===== src/rtl/uart_cmd_ctrl.sv =====
// uart_cmd_ctrl
// Command sequencer between the UART byte stream and the register bus.
// Parses host frames ('W' addr data, 'R' addr, 'B' addr N), performs one
// register bus transfer at a time and returns one response byte per transfer
// to the UART transmitter with valid/ready flow control.
//
// Ports:
//   xipMCLK, xinRESET        clock, synchronous active-low reset
//   rx_data, rx_valid        received byte strobe
//   tx_data, tx_valid,
//   tx_ready                 response byte stream (valid/ready)
//   rb_addr, rb_wdata,
//   rb_we, rb_re,
//   rb_rdata, rb_ack         register bus master side
//   busy                     high whenever the sequencer is not idle
//   err_to, err_ovf, err_clr sticky bus-timeout / RX-drop flags and their clear
module uart_cmd_ctrl #(
    parameter int unsigned BUS_TO   = 255,
    parameter int unsigned FRAME_TO = 65535
) (
    input  logic       xipMCLK,
    input  logic       xinRESET,
    input  logic [7:0] rx_data,
    input  logic       rx_valid,
    output logic [7:0] tx_data,
    output logic       tx_valid,
    input  logic       tx_ready,
    output logic [7:0] rb_addr,
    output logic [7:0] rb_wdata,
    output logic       rb_we,
    output logic       rb_re,
    input  logic [7:0] rb_rdata,
    input  logic       rb_ack,
    output logic       busy,
    output logic       err_to,
    output logic       err_ovf,
    input  logic       err_clr
);

    localparam logic [7:0]  OPC_WR     = 8'h57;
    localparam logic [7:0]  OPC_RD     = 8'h52;
    localparam logic [7:0]  OPC_BURST  = 8'h42;
    localparam logic [7:0]  RSP_ACK    = 8'h06;
    localparam logic [7:0]  RSP_TO     = 8'hFF;
    localparam logic [7:0]  BUS_TO_LD  = 8'(BUS_TO - 1);
    localparam logic [15:0] FRAME_TO_LD = 16'(FRAME_TO - 1);

    typedef enum logic [2:0] {
        S_IDLE,
        S_GET_ADDR,
        S_GET_ARG,
        S_BUS_REQ,
        S_BUS_WAIT,
        S_TX_SEND
    } state_t;

    typedef enum logic [1:0] {
        OP_RD,
        OP_WR,
        OP_BURST
    } op_t;

    state_t      state_r,     state_s;
    op_t         op_r,        op_s;
    logic [7:0]  rem_r,       rem_s;        // burst reads still to do after the current one
    logic [7:0]  bus_cnt_r,   bus_cnt_s;    // request cycles left before timeout
    logic [15:0] frame_cnt_r, frame_cnt_s;  // idle cycles left inside a frame
    logic [7:0]  tx_data_r,   tx_data_s;
    logic        tx_valid_r,  tx_valid_s;
    logic [7:0]  rb_addr_r,   rb_addr_s;
    logic [7:0]  rb_wdata_r,  rb_wdata_s;
    logic        rb_we_r,     rb_we_s;
    logic        rb_re_r,     rb_re_s;
    logic        busy_r;
    logic        err_to_r,    err_to_s;
    logic        err_ovf_r,   err_ovf_s;
    logic        to_set_s;
    logic        ovf_set_s;

    // Next-state and next-output computation for the frame sequencer.
    always_comb begin
        state_s     = state_r;
        op_s        = op_r;
        rem_s       = rem_r;
        bus_cnt_s   = bus_cnt_r;
        frame_cnt_s = frame_cnt_r;
        tx_data_s   = tx_data_r;
        tx_valid_s  = tx_valid_r;
        rb_addr_s   = rb_addr_r;
        rb_wdata_s  = rb_wdata_r;
        rb_we_s     = rb_we_r;
        rb_re_s     = rb_re_r;
        to_set_s    = 1'b0;
        ovf_set_s   = 1'b0;

        case (state_r)
            S_IDLE: begin
                if (rx_valid) begin
                    frame_cnt_s = FRAME_TO_LD;
                    rem_s       = 8'd0;
                    if (rx_data == OPC_WR) begin
                        op_s    = OP_WR;
                        state_s = S_GET_ADDR;
                    end else if (rx_data == OPC_RD) begin
                        op_s    = OP_RD;
                        state_s = S_GET_ADDR;
                    end else if (rx_data == OPC_BURST) begin
                        op_s    = OP_BURST;
                        state_s = S_GET_ADDR;
                    end else begin
                        state_s = S_IDLE;
                    end
                end else begin
                    state_s = S_IDLE;
                end
            end
            S_GET_ADDR: begin
                if (rx_valid) begin
                    rb_addr_s   = rx_data;
                    frame_cnt_s = FRAME_TO_LD;
                    if (op_r == OP_RD) begin
                        state_s = S_BUS_REQ;
                    end else begin
                        state_s = S_GET_ARG;
                    end
                end else if (frame_cnt_r == 16'd0) begin
                    state_s = S_IDLE;
                end else begin
                    frame_cnt_s = frame_cnt_r - 16'd1;
                end
            end
            S_GET_ARG: begin
                if (rx_valid) begin
                    frame_cnt_s = FRAME_TO_LD;
                    if (op_r == OP_WR) begin
                        rb_wdata_s = rx_data;
                        state_s    = S_BUS_REQ;
                    end else if (rx_data == 8'd0) begin
                        // zero-length burst: nothing to do, nothing to answer
                        state_s = S_IDLE;
                    end else begin
                        rem_s   = rx_data - 8'd1;
                        state_s = S_BUS_REQ;
                    end
                end else if (frame_cnt_r == 16'd0) begin
                    state_s = S_IDLE;
                end else begin
                    frame_cnt_s = frame_cnt_r - 16'd1;
                end
            end
            S_BUS_REQ: begin
                bus_cnt_s = BUS_TO_LD;
                state_s   = S_BUS_WAIT;
                if (op_r == OP_WR) begin
                    rb_we_s = 1'b1;
                end else begin
                    rb_re_s = 1'b1;
                end
            end
            S_BUS_WAIT: begin
                // ack wins over a timeout expiring in the same cycle
                if (rb_ack) begin
                    rb_we_s    = 1'b0;
                    rb_re_s    = 1'b0;
                    tx_valid_s = 1'b1;
                    tx_data_s  = (op_r == OP_WR) ? RSP_ACK : rb_rdata;
                    state_s    = S_TX_SEND;
                end else if (bus_cnt_r == 8'd0) begin
                    rb_we_s    = 1'b0;
                    rb_re_s    = 1'b0;
                    tx_valid_s = 1'b1;
                    tx_data_s  = RSP_TO;
                    to_set_s   = 1'b1;
                    state_s    = S_TX_SEND;
                end else begin
                    bus_cnt_s = bus_cnt_r - 8'd1;
                end
            end
            S_TX_SEND: begin
                if (tx_ready) begin
                    tx_valid_s = 1'b0;
                    if (rem_r != 8'd0) begin
                        rb_addr_s = rb_addr_r + 8'd1;   // wraps 0xFF -> 0x00
                        rem_s     = rem_r - 8'd1;
                        state_s   = S_BUS_REQ;
                    end else begin
                        state_s = S_IDLE;
                    end
                end else begin
                    state_s = S_TX_SEND;
                end
            end
            default: begin
                state_s    = S_IDLE;
                tx_valid_s = 1'b0;
                rb_we_s    = 1'b0;
                rb_re_s    = 1'b0;
            end
        endcase

        // bytes arriving while a transfer is in flight are never queued
        if (rx_valid && ((state_r == S_BUS_REQ) || (state_r == S_BUS_WAIT) ||
                         (state_r == S_TX_SEND))) begin
            ovf_set_s = 1'b1;
        end else begin
            ovf_set_s = 1'b0;
        end

        if (to_set_s) begin
            err_to_s = 1'b1;
        end else if (err_clr) begin
            err_to_s = 1'b0;
        end else begin
            err_to_s = err_to_r;
        end

        if (ovf_set_s) begin
            err_ovf_s = 1'b1;
        end else if (err_clr) begin
            err_ovf_s = 1'b0;
        end else begin
            err_ovf_s = err_ovf_r;
        end
    end

    // State and output registers with synchronous active-low reset.
    always_ff @(posedge xipMCLK) begin
        if (!xinRESET) begin
            state_r     <= S_IDLE;
            op_r        <= OP_RD;
            rem_r       <= 8'd0;
            bus_cnt_r   <= 8'd0;
            frame_cnt_r <= 16'd0;
            tx_data_r   <= 8'd0;
            tx_valid_r  <= 1'b0;
            rb_addr_r   <= 8'd0;
            rb_wdata_r  <= 8'd0;
            rb_we_r     <= 1'b0;
            rb_re_r     <= 1'b0;
            busy_r      <= 1'b0;
            err_to_r    <= 1'b0;
            err_ovf_r   <= 1'b0;
        end else begin
            state_r     <= state_s;
            op_r        <= op_s;
            rem_r       <= rem_s;
            bus_cnt_r   <= bus_cnt_s;
            frame_cnt_r <= frame_cnt_s;
            tx_data_r   <= tx_data_s;
            tx_valid_r  <= tx_valid_s;
            rb_addr_r   <= rb_addr_s;
            rb_wdata_r  <= rb_wdata_s;
            rb_we_r     <= rb_we_s;
            rb_re_r     <= rb_re_s;
            busy_r      <= (state_s != S_IDLE);
            err_to_r    <= err_to_s;
            err_ovf_r   <= err_ovf_s;
        end
    end

    assign tx_data  = tx_data_r;
    assign tx_valid = tx_valid_r;
    assign rb_addr  = rb_addr_r;
    assign rb_wdata = rb_wdata_r;
    assign rb_we    = rb_we_r;
    assign rb_re    = rb_re_r;
    assign busy     = busy_r;
    assign err_to   = err_to_r;
    assign err_ovf  = err_ovf_r;

endmodule


===== config.mk =====
export PLATFORM = asap7
export DESIGN_NAME = uart_cmd_ctrl
export DESIGN_NICKNAME = d
export VERILOG_FILES = /design/src/rtl/uart_cmd_ctrl.sv
export SDC_FILE = /design/constraint.sdc
export NUM_CORES = 1
export LEC_CHECK = 0
export BUFFER_PORTS_ARGS = -buffer_cell BUFx2_ASAP7_75t_R
export CORE_ASPECT_RATIO = 1.4
export CORE_MARGIN = 3
export CORE_UTILIZATION = 50
export CORNER = BC
export CTS_CLUSTER_DIAMETER = 15
export DETAILED_ROUTE_END_ITERATION = 10
export PLACE_DENSITY = 0.72
export SLEW_MARGIN = 15
export SYNTH_ARGS = -nofsm -noshare
export SYNTH_HDL_FRONTEND = slang
export SYNTH_SLANG_ARGS = --single-unit

===== constraint.sdc =====
# times in ps, capacitances in fF
create_clock -name xipMCLK -period 230 [get_ports xipMCLK]
set_input_delay 11.5 -clock xipMCLK [delete_from_list [all_inputs] [get_ports xipMCLK]]
set_output_delay 11.5 -clock xipMCLK [all_outputs]
set_load 5 [all_outputs]

=== Yosys cells after proc, flatten, opt, wreduce, memory -nomap -nowiden ===
Index checks and enable logic that the tools add are counted.

* Add/sub/neg operators: 5
* Equal/unequal tests: 22
* Multiplexer cells: 56
* Bitwise logic cells: 2
* Reductions and logical operators: 31

{| class="wikitable"
|+ Operators with widths
! kind !! number
|-
| 8-bit two-way mux || 14
|-
| 16-bit two-way mux || 3
|-
| 16-bit case mux with 2 select lines || 1
|-
| 8-bit case mux with 2 select lines || 2
|-
| 8-bit by 7-bit equality test with 1-bit output (second input constant) || 3
|-
| 8-bit case mux with 3 select lines || 1
|-
| 8-bit by 1-bit subtractor with 8-bit output (second input constant) || 3
|-
| 2-bit != test (second input constant) || 11
|-
| 3-bit two-way mux || 7
|-
| 3-bit AND reduction || 7
|-
| 1-bit two-way mux || 18
|-
| 3-bit case mux with 6 select lines || 1
|-
| 16-bit logical NOT || 1
|-
| 8-bit logical NOT || 2
|-
| 16-bit by 1-bit subtractor with 16-bit output (second input constant) || 1
|-
| 2-bit two-way mux || 6
|-
| 2-bit nonzero test || 6
|-
| 1-bit case mux with 3 select lines || 3
|-
| 3-bit nonzero test || 3
|-
| 8-bit by 1-bit adder with 8-bit output (second input constant) || 1
|-
| 8-bit nonzero test || 1
|-
| 4-bit OR reduction || 2
|-
| 7-bit AND reduction || 1
|-
| 3-bit by 2-bit equality test with 1-bit output (second input constant) || 2
|-
| 12 further kinds || 16
|}

* Register bits: 67
* Input port bits: 22
* Logic and storage cells: 130

=== Depth between registers and ports, before layout ===
Gate-level depths: netlist (run 1).

* Depth after elaboration: 7
* Mapped depth: 9
* Gate-level depth less buffers: 6

=== Worst setup path before layout (run 1) ===
OpenSTA, ideal clock, no wires.

* Path type: register to register
* From: register state_r[2]
* To: register rb_addr_r[0], in the netlist rb_addr[0]
* Setup time: 15.1 ps
* Arrival: 192.6 ps
* Slack: 22.4 ps
* Stages on the path, launching flop included: 8
* Buffers on the path: 2
* Cell sequence: DFFHQNx1 > INVx2 > AND3x1 > AO32x1 > BUFx2 > BUFx3 > AND3x1 > OA21x2

* Longest elaborated chain between the ends: 3

{| class="wikitable"
|+ RTL lines
! element !! line !! source
|-
| from (decl) || 63 || <nowiki>state_t state_r, state_s;</nowiki>
|-
| from (signal assigned) || 244 || <nowiki>state_r <= state_s;</nowiki>
|-
| 3-bit by 1-bit equality test with 1-bit output or 3-bit equality test (tied branches) || 96 || <nowiki>case (state_r)</nowiki>
|-
| 2-bit != test (no line) or 2-bit nonzero test (tied branches) || n/a ||
|-
| 4-bit AND reduction (no line) || n/a ||
|-
| to (signal assigned) || 251 || <nowiki>rb_addr_r <= rb_addr_s;</nowiki>
|-
| to (decl) || 70 || <nowiki>logic [7:0] rb_addr_r, rb_addr_s;</nowiki>
|}

Several ways; a longest one is shown, not always the timed one.
A chain may end at the register's enable or synchronous reset.

=== Worst setup path after layout (run 1) ===
* From: register state_r[0]
* To: register rem_r[0]

* Longest elaborated chain between the ends: 3

{| class="wikitable"
|+ RTL lines
! element !! line !! source
|-
| 3-bit equality test, or another cell as far along || 96 ||
|-
| 2-bit != test (no line) or 3-bit nonzero test (tied branches) || n/a ||
|-
| 7-bit AND reduction (no line) || n/a ||
|-
| to (signal assigned) || 246 || <nowiki>rem_r <= rem_s;</nowiki>
|-
| to (decl) || 65 || <nowiki>logic [7:0] rem_r, rem_s;</nowiki>
|}

Several ways; a longest one is shown, not always the timed one.

==> results of run 1 <==
## cells by family (layout without fill, tap and decap cells)
family,after synthesis,count (layout),synth area share [%]
AND/OR/NAND/NOR,163,163,27.4
XOR/XNOR,9,9,2.56
flip-flops,67,67,34.6
buffers and inverters,101,185,9.81
AO/OA/AOI/OAI,133,133,25.6
## per-layer routing
| metal | track usage, % | part of all wire, % |
|---|---|---|
| M2 | 10.7 | 35 |
| M4 | 2.60 | 10 |
| M3 | 11.6 | 52 |
| M5 | 1.42 | 2.5 |
| M7 | 0 | 0 |
| M6 | 0 | 0 |
## cell usage after synthesis (all sizes together)
cell and number:
XOR2 2, OR5 5, AO31 1, OR2 5
AO22 5, OAI21 6, XNOR2 7, NOR2 17
AO21 35, AND3 31, NAND2 27, OAI22 1
AND4 14, AOI21 8, AND5 4, DFFHQN 67
BUF 25, OA21 29, AO32 8, OA22 2
OR4 16, OA211 36, OR3 13, NOR3 1
AND2 30, AOI221 1, INV 76, AO221 1
## sequential cells by signal (all words and copies together) (netlist names), 2 cells and up
name,flops
frame_cnt_r,16
bus_cnt_r,8
rb_addr,8
rb_wdata,8
rem_r,8
tx_data,8
state_r,3
op_r,2
## report_power, final
part	internal, mW	switching [mW]
sequential	0.445	0.00903
combinational	0.0513	0.0464
clock	0.229	0.177
## critical path: stages (launching register included)
cell and delay [ps]:
DFFHQNx1 58, INVx2 22, AND3x1 32, AO32x1 28, AND3x1 30, OA211x2 23
OA21x2 16
## metrics by stage
| step | hold slack [ps] | cell area [µm²] | utilization (%) | instances | power [mW] |
|---|---|---|---|---|---|
| 2_1_floorplan | 12.6 | 56.5 | - | 473 | 0.538 |
| 3_3_place_gp | 36.4 | 62.1 | 57.4 | 606 | 0.558 |
| 3_5_place_dp | 37.1 | 62.1 | 57.4 | 606 | 0.558 |
| 4_1_cts | 0.00515 | 65.8 | 60.8 | 643 | 0.959 |
| 5_1_grt | 0.521 | 66.1 | 61.1 | 647 | 0.979 |
| 6_report | 1.21 | 66.1 | 61.1 | 647 | 0.957 |
## path summary, 6_finish.rpt
| check | slack (ps) | start | end |
|---|---|---|---|
| min reg2reg | 46 | tx_valid | tx_valid |
| max reg2reg | 11 | state_r[0] | rem_r[0] |
| max | 11 | state_r[0] | rem_r[0] |
| min | 1 | rb_ack | bus_cnt_r[0] |
## area by class of cell
class                      instances  area, µm²
multi-input combinational        305       31.4
clock inverter                     3      0.277
sequential                        67       19.5
tap                               90       2.62
timing repair buffer              93       7.03
clock buffer                      13       1.94
inverter                          76       3.35
fill                             609       42.1
## what timing repair did
item	4_1_cts	5_1_grt
endpoints found under the setup margin	0	0
endpoints found under the hold margin	22	4
hold buffers	21	4
==> flow_summary.toml, run 1 <==
[synthesis]
ys_seq_area_share_pct = 34.6
synth.area.top_cells = "DFFHQNx1 35%, OA211x2 7.4%, INVx1 5.7%"
synth_cell_types = 37
synth_seq_cells = 67
synth_top_area_share_pct = 34.6
syn_nets = 495
yosys.area.top_type = "DFFHQNx1"
synth_cells = 473
yosys_warnings = 1
synth_area_um2 = 56.5
syn_area_per_cell_um2 = 0.119

[grt]
grt.total_usage_pct = 5.46
grt_overflow = 0
grt_pass1_vias = 4217
grt_pass1_wl_um = 2010
grt_start_max_net_pins = 36

[finish]
area_growth_pct = 17.1
final_cell_mix = "76 x BUFx2, 74 x INVx1, 67 x DFFHQNx1"
drive_above_1_share_pct = 40.6
antenna_cells = 0
layout_commonest_cell = "BUFx2"
fin_nets = 574

[timing]
fin_skew_ps = 3.66
finalCritPeriodShare_pct = 95.1
worst_pin_slew_ps = 83.2
slew_viol_final = 0
rsz0062_at_grt = "no"
min_period_ps = 219
fin_tns_setup_ps = 0
max_freq_ghz = 4.57
finalSetupViolCount = 0
setup_ws_ps = 11.2
hold_viol = 0
slew_headroom_pct = 74.0

[cts]
cts_root_buf = "BUFx4"
cts_buffer_depth = 2
h-tree-depth = 3
clk_pin_slew_ps = 20
cts.sinks = 67
cts-buffers-inserted = 9
cts_tree = "done"
postCtsSetupRepairBufs = 0
cts_resized = 0
clk_latency_ps = 48

[routing]
wirelength_um = 1260
drcViolationCount = 0
m3WireLength_um = 653
vias = 4369
drtPass1Iterations = 4
ant_nets = 0
drt_iter0_drc = 59
wl_m4_um = 128
wl_m2_um = 442
via_per_inst = 6.75
wl_per_cell_um = 1.94

[run_status]
status = "complete, no violations"

[place]
port_buffers = 51
dp_worst_setup_slack_ps = 8.86
hpwlAfterDp_um = 970
place.gp.congestion = 0.556

[critical_path]
timing.critical_path.fanout_max = 9
r2r_cells = 6
end_kind = "flop"
cp.arrival_ps = 258
start_kind = "flop"
cp.required_ps = 270
critPathKind = "flop to flop"

[pwr]
ir_drop_mv = 5.74
power_density_nw_per_um2 = 14500
leakagePower_nw = 44.6

[hold_path]
whs_path_depth = 4
worstHoldPathType = "input port to flop"

[floorplanning]
row_count = 45
die_width_um = 15.0
start_util_pct = 52.1
ios = 52
die_area_um2 = 278
die_y_um = 18.6
core_um2 = 108

[run]
drv_cap = 0
No activity file was read; power rests on OpenSTA's default activity.
==> run 2, diff against run 1 <==
- REMOVE_ABC_BUFFERS: default -> 1
==> run 2 against run 1 <==
Largest cell class unchanged. Register-to-register slack better by 2 ps. Clock skew is 1.0 ps lower. Critical path depth is 1 higher. Sequential power hardly changed. Combinational power is 2.0% lower. Clock power is 12% lower. Sequential share of layout area is 0.41 points higher. Final area is 1.4% lower. First-iteration DRC count grew to 2.7 times the previous value. Count of clock-buffer cells in the layout is 2 higher. Critical path type unchanged. Critical endpoint is now rb_addr[0].
==> flow_summary.toml, run 2 (same netlist as run 1, synthesis figures left out) <==
[run_status]
status = "complete, no violations"

[grt]
grt_overflow = 0
grt_pass1_wl_um = 2010
grt_pass1_vias = 4151
grt_start_max_net_pins = 27
grt.total_usage_pct = 5.53

[critical_path]
r2r_cells = 7
cp_slowest_cell = "DFFHQNx1"
timing.critical_path.fanout_max = 15
cp.required_ps = 275
crit_chain = "INVx2 > AND3x1 > AO32x1 > BUFx3 > INVx1 > AO21x1 > OA21x2"
r2r-start = "state_r[2]"
r2r-end = "rb_addr[0]"
critPathKind = "flop to flop"
start_kind = "flop"
r2r_setup_slack_ps = 13
max_stage_delay_ps = 49
cp.arrival_ps = 262
end_kind = "flop"

[routing]
wl_m2_um = 422
wirelength_um = 1270
m3WireLength_um = 688
via_per_inst = 6.94
wl_per_cell_um = 2.00
drt_iter0_drc = 157
ant_nets = 0
drtPass1Iterations = 3
wl_m4_um = 114
drcViolationCount = 0
vias = 4428

[run]
drv_cap = 0

[timing]
finalSetupViolCount = 0
fin_skew_ps = 2.63
slew_viol_final = 0
worst_pin_slew_ps = 73.1
slew_headroom_pct = 77.2
fin_tns_setup_ps = 0
finalCritPeriodShare_pct = 94.3
rsz0062_at_grt = "no"
max_freq_ghz = 4.61
hold_viol = 0
min_period_ps = 217

[pwr]
p_clk_share_pct = 39.4
power_density_nw_per_um2 = 13900
ir_drop_mv = 4.14
p_int_uw = 697
leakagePower_nw = 43.9
pwr-share-seq_pct = 50.1
switching_share_pct = 23.3
p_comb_share_pct = 10.5
p_switching_uw = 211

[floorplanning]
die_area_um2 = 278
die_width_um = 15.0
row_count = 45
core_um2 = 108
start_util_pct = 52.1
ios = 52
die_y_um = 18.6

[finish]
antenna_cells = 0
final_cell_area_um2 = 65.2
largest_register_ffs = 16
regMostFlops = "frame_cnt_r"
final_cell_mix = "74 x INVx1, 73 x BUFx2, 67 x DFFHQNx1"
drive_above_1_share_pct = 39.6
area_growth_pct = 15.5
fin_nets = 566
layout_commonest_cell = "INVx1"

[hold_path]
worstHoldPathType = "input port to flop"
whs_path_depth = 3
hold_end = "rb_wdata[3]"
hp-start = "rx_data[3]"

[place]
port_buffers = 51
place.gp.congestion = 0.543
placed_cell_area_um2 = 61.9
hpwlAfterDp_um = 966

[cts]
h-tree-depth = 3
clk_latency_ps = 47
cts-buffers-inserted = 9
cts_root_buf = "BUFx4"
cts_tree = "done"
cts.sinks = 67
cts_buffer_depth = 2
clk_pin_slew_ps = 16
postCtsSetupRepairBufs = 0
run 2: cell types whose count changed in the layout (fill, tap and decap cells not counted):
cell	before	now
BUFx12	2	3
BUFx2	76	73
BUFx24	1	0
BUFx3	17	13
BUFx6f	0	1
INVx3	1	0
INVx5	2	0
run 2: what timing repair did:
item,in CTS,in global routing
hold endpoints to repair,21,0
hold buffers,20,0
gates resized for setup,0,0
run 2: worst max path at each step:
stage / start / end
after global routing: state_r[2] / rb_addr[0]
after detailed placement: state_r[0] / rem_r[6]
final: state_r[2] / rb_addr[0]
after CTS: state_r[0] / rem_r[6]
after global placement: state_r[0] / rem_r[6]
after floorplan: state_r[1] / rem_r[4]
run 2: layout make-up:
cell class / count / area, µm²
Timing Repair Buffer: 85 / 6.46
Tap cell: 90 / 2.62
Fill cell: 609 / 43.0
Multi-Input combinational cell: 305 / 31.4
Sequential cell: 67 / 19.5
Clock buffer: 15 / 1.88
Inverter: 76 / 3.35
run 2: power groups by stage:
stage          Sequential, mW  Clock (mW)  Combinational [mW]
6_report                0.455       0.358              0.0958
2_1_floorplan           0.469           0              0.0583
3_5_place_dp            0.470           0              0.0876
5_1_grt                 0.455       0.375              0.0996
3_3_place_gp            0.470           0              0.0869
4_1_cts                 0.455       0.361              0.0953
run 2: per-layer routing:
layer  up-vias  GRT usage [%]  share of wire [%]
M2        2371           10.2                 33
M4          48           2.24                8.9
M7           -              0                  0
M1        1792              -                  -
M3         215           12.3                 54
M5           2           1.96                3.8
M6           0              0                  0
run 2: metrics by stage:
stage	setup slack [ps]	cells	power, mW	utilization (%)	hold slack (ps)
after global routing	7.19	638	0.930	60.3	0.141
after floorplan	-46.1	448	0.527	-	11.0
after detailed placement	8.49	603	0.557	57.2	35.7
final	13.2	638	0.908	60.3	2.37
after global placement	13.0	603	0.557	57.2	35.4
after CTS	15.2	638	0.911	60.3	0.460
run 2: worst max-delay path: cells and delay by family (launching register included):
family / cells / cell delay [ps]
AOI/OAI and AO/OA: 3 / 60
buffers and inverters: 3 / 67
DFF: 1 / 49
and+or+nand+nor: 1 / 31
==> run 3, diff against run 2 <==
- CORE_UTILIZATION: 50 -> 59
- PLACE_DENSITY: 0.72 -> 0.82
==> run 3 against run 2 <==
Clock power fell by 4%. Worst setup slack got worse by 0.21 ps. Count of clock-buffer cells in the layout rose by 1. Register-to-register slack barely moved. Worst hold slack got worse by 0.47 ps. Largest cell class unchanged. Largest power group unchanged. Final area fell by 0.31%. First-iteration DRC count fell by 8.9%. Sequential power barely moved. Critical path depth fell by 1.
==> flow_summary.toml, run 3 (same netlist as run 1, synthesis figures left out) <==
[routing]
drcViolationCount = 0
wirelength_um = 1260
via_per_inst = 7.02
drt_iter0_drc = 143
vias = 4429
wl_per_cell_um = 1.99
ant_nets = 0
drtPass1Iterations = 4

[timing]
setup_ws_ps = 13.0
finalSetupViolCount = 0
max_freq_ghz = 4.61
slew_headroom_pct = 80.6
slew_viol_final = 0
finalCritPeriodShare_pct = 94.4
fin_skew_ps = 2.26
rsz0062_at_grt = "no"
min_period_ps = 217
hold_viol = 0
worst_pin_slew_ps = 61.9

[cts]
cts_buffer_depth = 2
postCtsSetupRepairBufs = 0
cts_root_buf = "BUFx4"
clk_latency_ps = 46
h-tree-depth = 3
hold_buffers = 16
cts_resized = 0
cts_tree = "done"
clk_pin_slew_ps = 15
cts.sinks = 67
cts-buffers-inserted = 9

[floorplanning]
die_y_um = 17.6
start_util_pct = 62.1
ios = 52
core_um2 = 90.9
row_count = 41
die_width_um = 14.3
die_area_um2 = 251

[pwr]
p_comb_share_pct = 10.7
ir_drop_mv = 5.53
power_density_nw_per_um2 = 13700
p_int_uw = 684
p_clk_share_pct = 38.3
p_switching_uw = 208
leakagePower_nw = 43.9
switching_share_pct = 23.3
pwr-share-seq_pct = 51.0

[finish]
fin_cells = 631
fill_cells = 493
regMostFlops = "frame_cnt_r"
largest_register_ffs = 16
antenna_cells = 0
final_cell_mix = "74 x INVx1, 73 x BUFx2, 67 x DFFHQNx1"
drive_above_1_share_pct = 39.7
fin_nets = 566
fin_util_pct = 71.6
area_growth_pct = 15.2
layout_commonest_cell = "INVx1"

[place]
dp_worst_setup_slack_ps = 10.9
dp.cells = 596
place.gp.congestion = 0.587
hpwlAfterDp_um = 976
port_buffers = 51

[critical_path]
crit_chain = "OR2x6 > AND2x4 > INVx1 > OR3x1 > OR5x1 > OA211x2"
cp.arrival_ps = 262
timing.critical_path.fanout_max = 9
cp.buffers_inverters = 1
start_kind = "flop"
critPathKind = "flop to flop"
end_kind = "flop"
crit_family = "simple AND/OR/NAND/NOR gates"
max_stage_delay_ps = 60
cp_slowest_cell = "DFFHQNx1"
cp.required_ps = 275

[grt]
grt_pass1_vias = 4194
grt_pass1_wl_um = 1960
grt_overflow = 0
grt_start_max_net_pins = 27
grt.total_usage_pct = 5.92

[run_status]
status = "complete, no violations"

[hold_path]
worstHoldPathType = "input port to flop"

[run]
drv_cap = 0
==> run 3: cell types whose count changed in the layout (fill, tap and decap cells not counted) <==
| cell | previous run | this run |
|---|---|---|
| BUFx12 | 3 | 2 |
| BUFx4f | 1 | 2 |
| BUFx6f | 1 | 2 |
==> run 3: power groups by stage <==
stage / logic [mW] / registers (mW) / clock network [mW]
after floorplan: 0.0583 / 0.469 / 0
after global placement: 0.0872 / 0.470 / 0
after detailed placement: 0.0877 / 0.470 / 0
after CTS: 0.0939 / 0.455 / 0.343
after global routing: 0.0996 / 0.455 / 0.355
final: 0.0958 / 0.455 / 0.342
==> run 3: cell type report <==
type,instances,area [µm²],area share (%)
sequential,67,19.5,30.0
tap,82,2.39,3.68
multi-input combinational,305,31.4,48.3
inverter,76,3.35,5.16
timing repair buffer,85,6.53,10.0
clock buffer,16,1.84,2.83
==> run 3: layer usage <==
| layer | GRT usage, % | part of all wire, % | wire length, µm | up-vias |
|---|---|---|---|---|
| M2 | 10.4 | 33 | 419 | 2350 |
| M7 | 0 | 0 | 0 | - |
| M6 | 0 | 0 | 0 | 0 |
| M5 | 2.19 | 4.4 | 55 | 0 |
| M1 | - | - | - | 1793 |
| M3 | 13.4 | 53 | 666 | 230 |
| M4 | 2.65 | 9.1 | 115 | 56 |
==> run 3: worst paths after layout <==
| path | from | end | slack (ps) | cells after the start |
|---|---|---|---|---|
| setup reg to reg | state_r[0] | frame_cnt_r[14] | 13 | 6 |
| hold / removal | rb_rdata[1] | tx_data[1] | 2 | 3 |
| setup / recovery | state_r[0] | frame_cnt_r[14] | 13 | 6 |
| hold reg to reg | tx_valid | tx_valid | 48 | 2 |
==> run 3: worst min-delay path, stage by stage <==
cell     delay [ps]
BUFx2            10
OR4x1            10
OA211x2          16
==> run 3: through the flow <==
| step | hold slack [ps] | power [mW] | TNS (ps) | instance area [µm²] |
|---|---|---|---|---|
| after detailed placement | 36.2 | 0.558 | 0 | 61.8 |
| after CTS | 0.0353 | 0.892 | 0 | 64.8 |
| final | 1.90 | 0.892 | 0 | 65.0 |
| after floorplan | 11.0 | 0.527 | -563 | 54.3 |
| after global routing | 0.816 | 0.910 | 0 | 65.0 |
| after global placement | 35.6 | 0.557 | 0 | 61.8 |
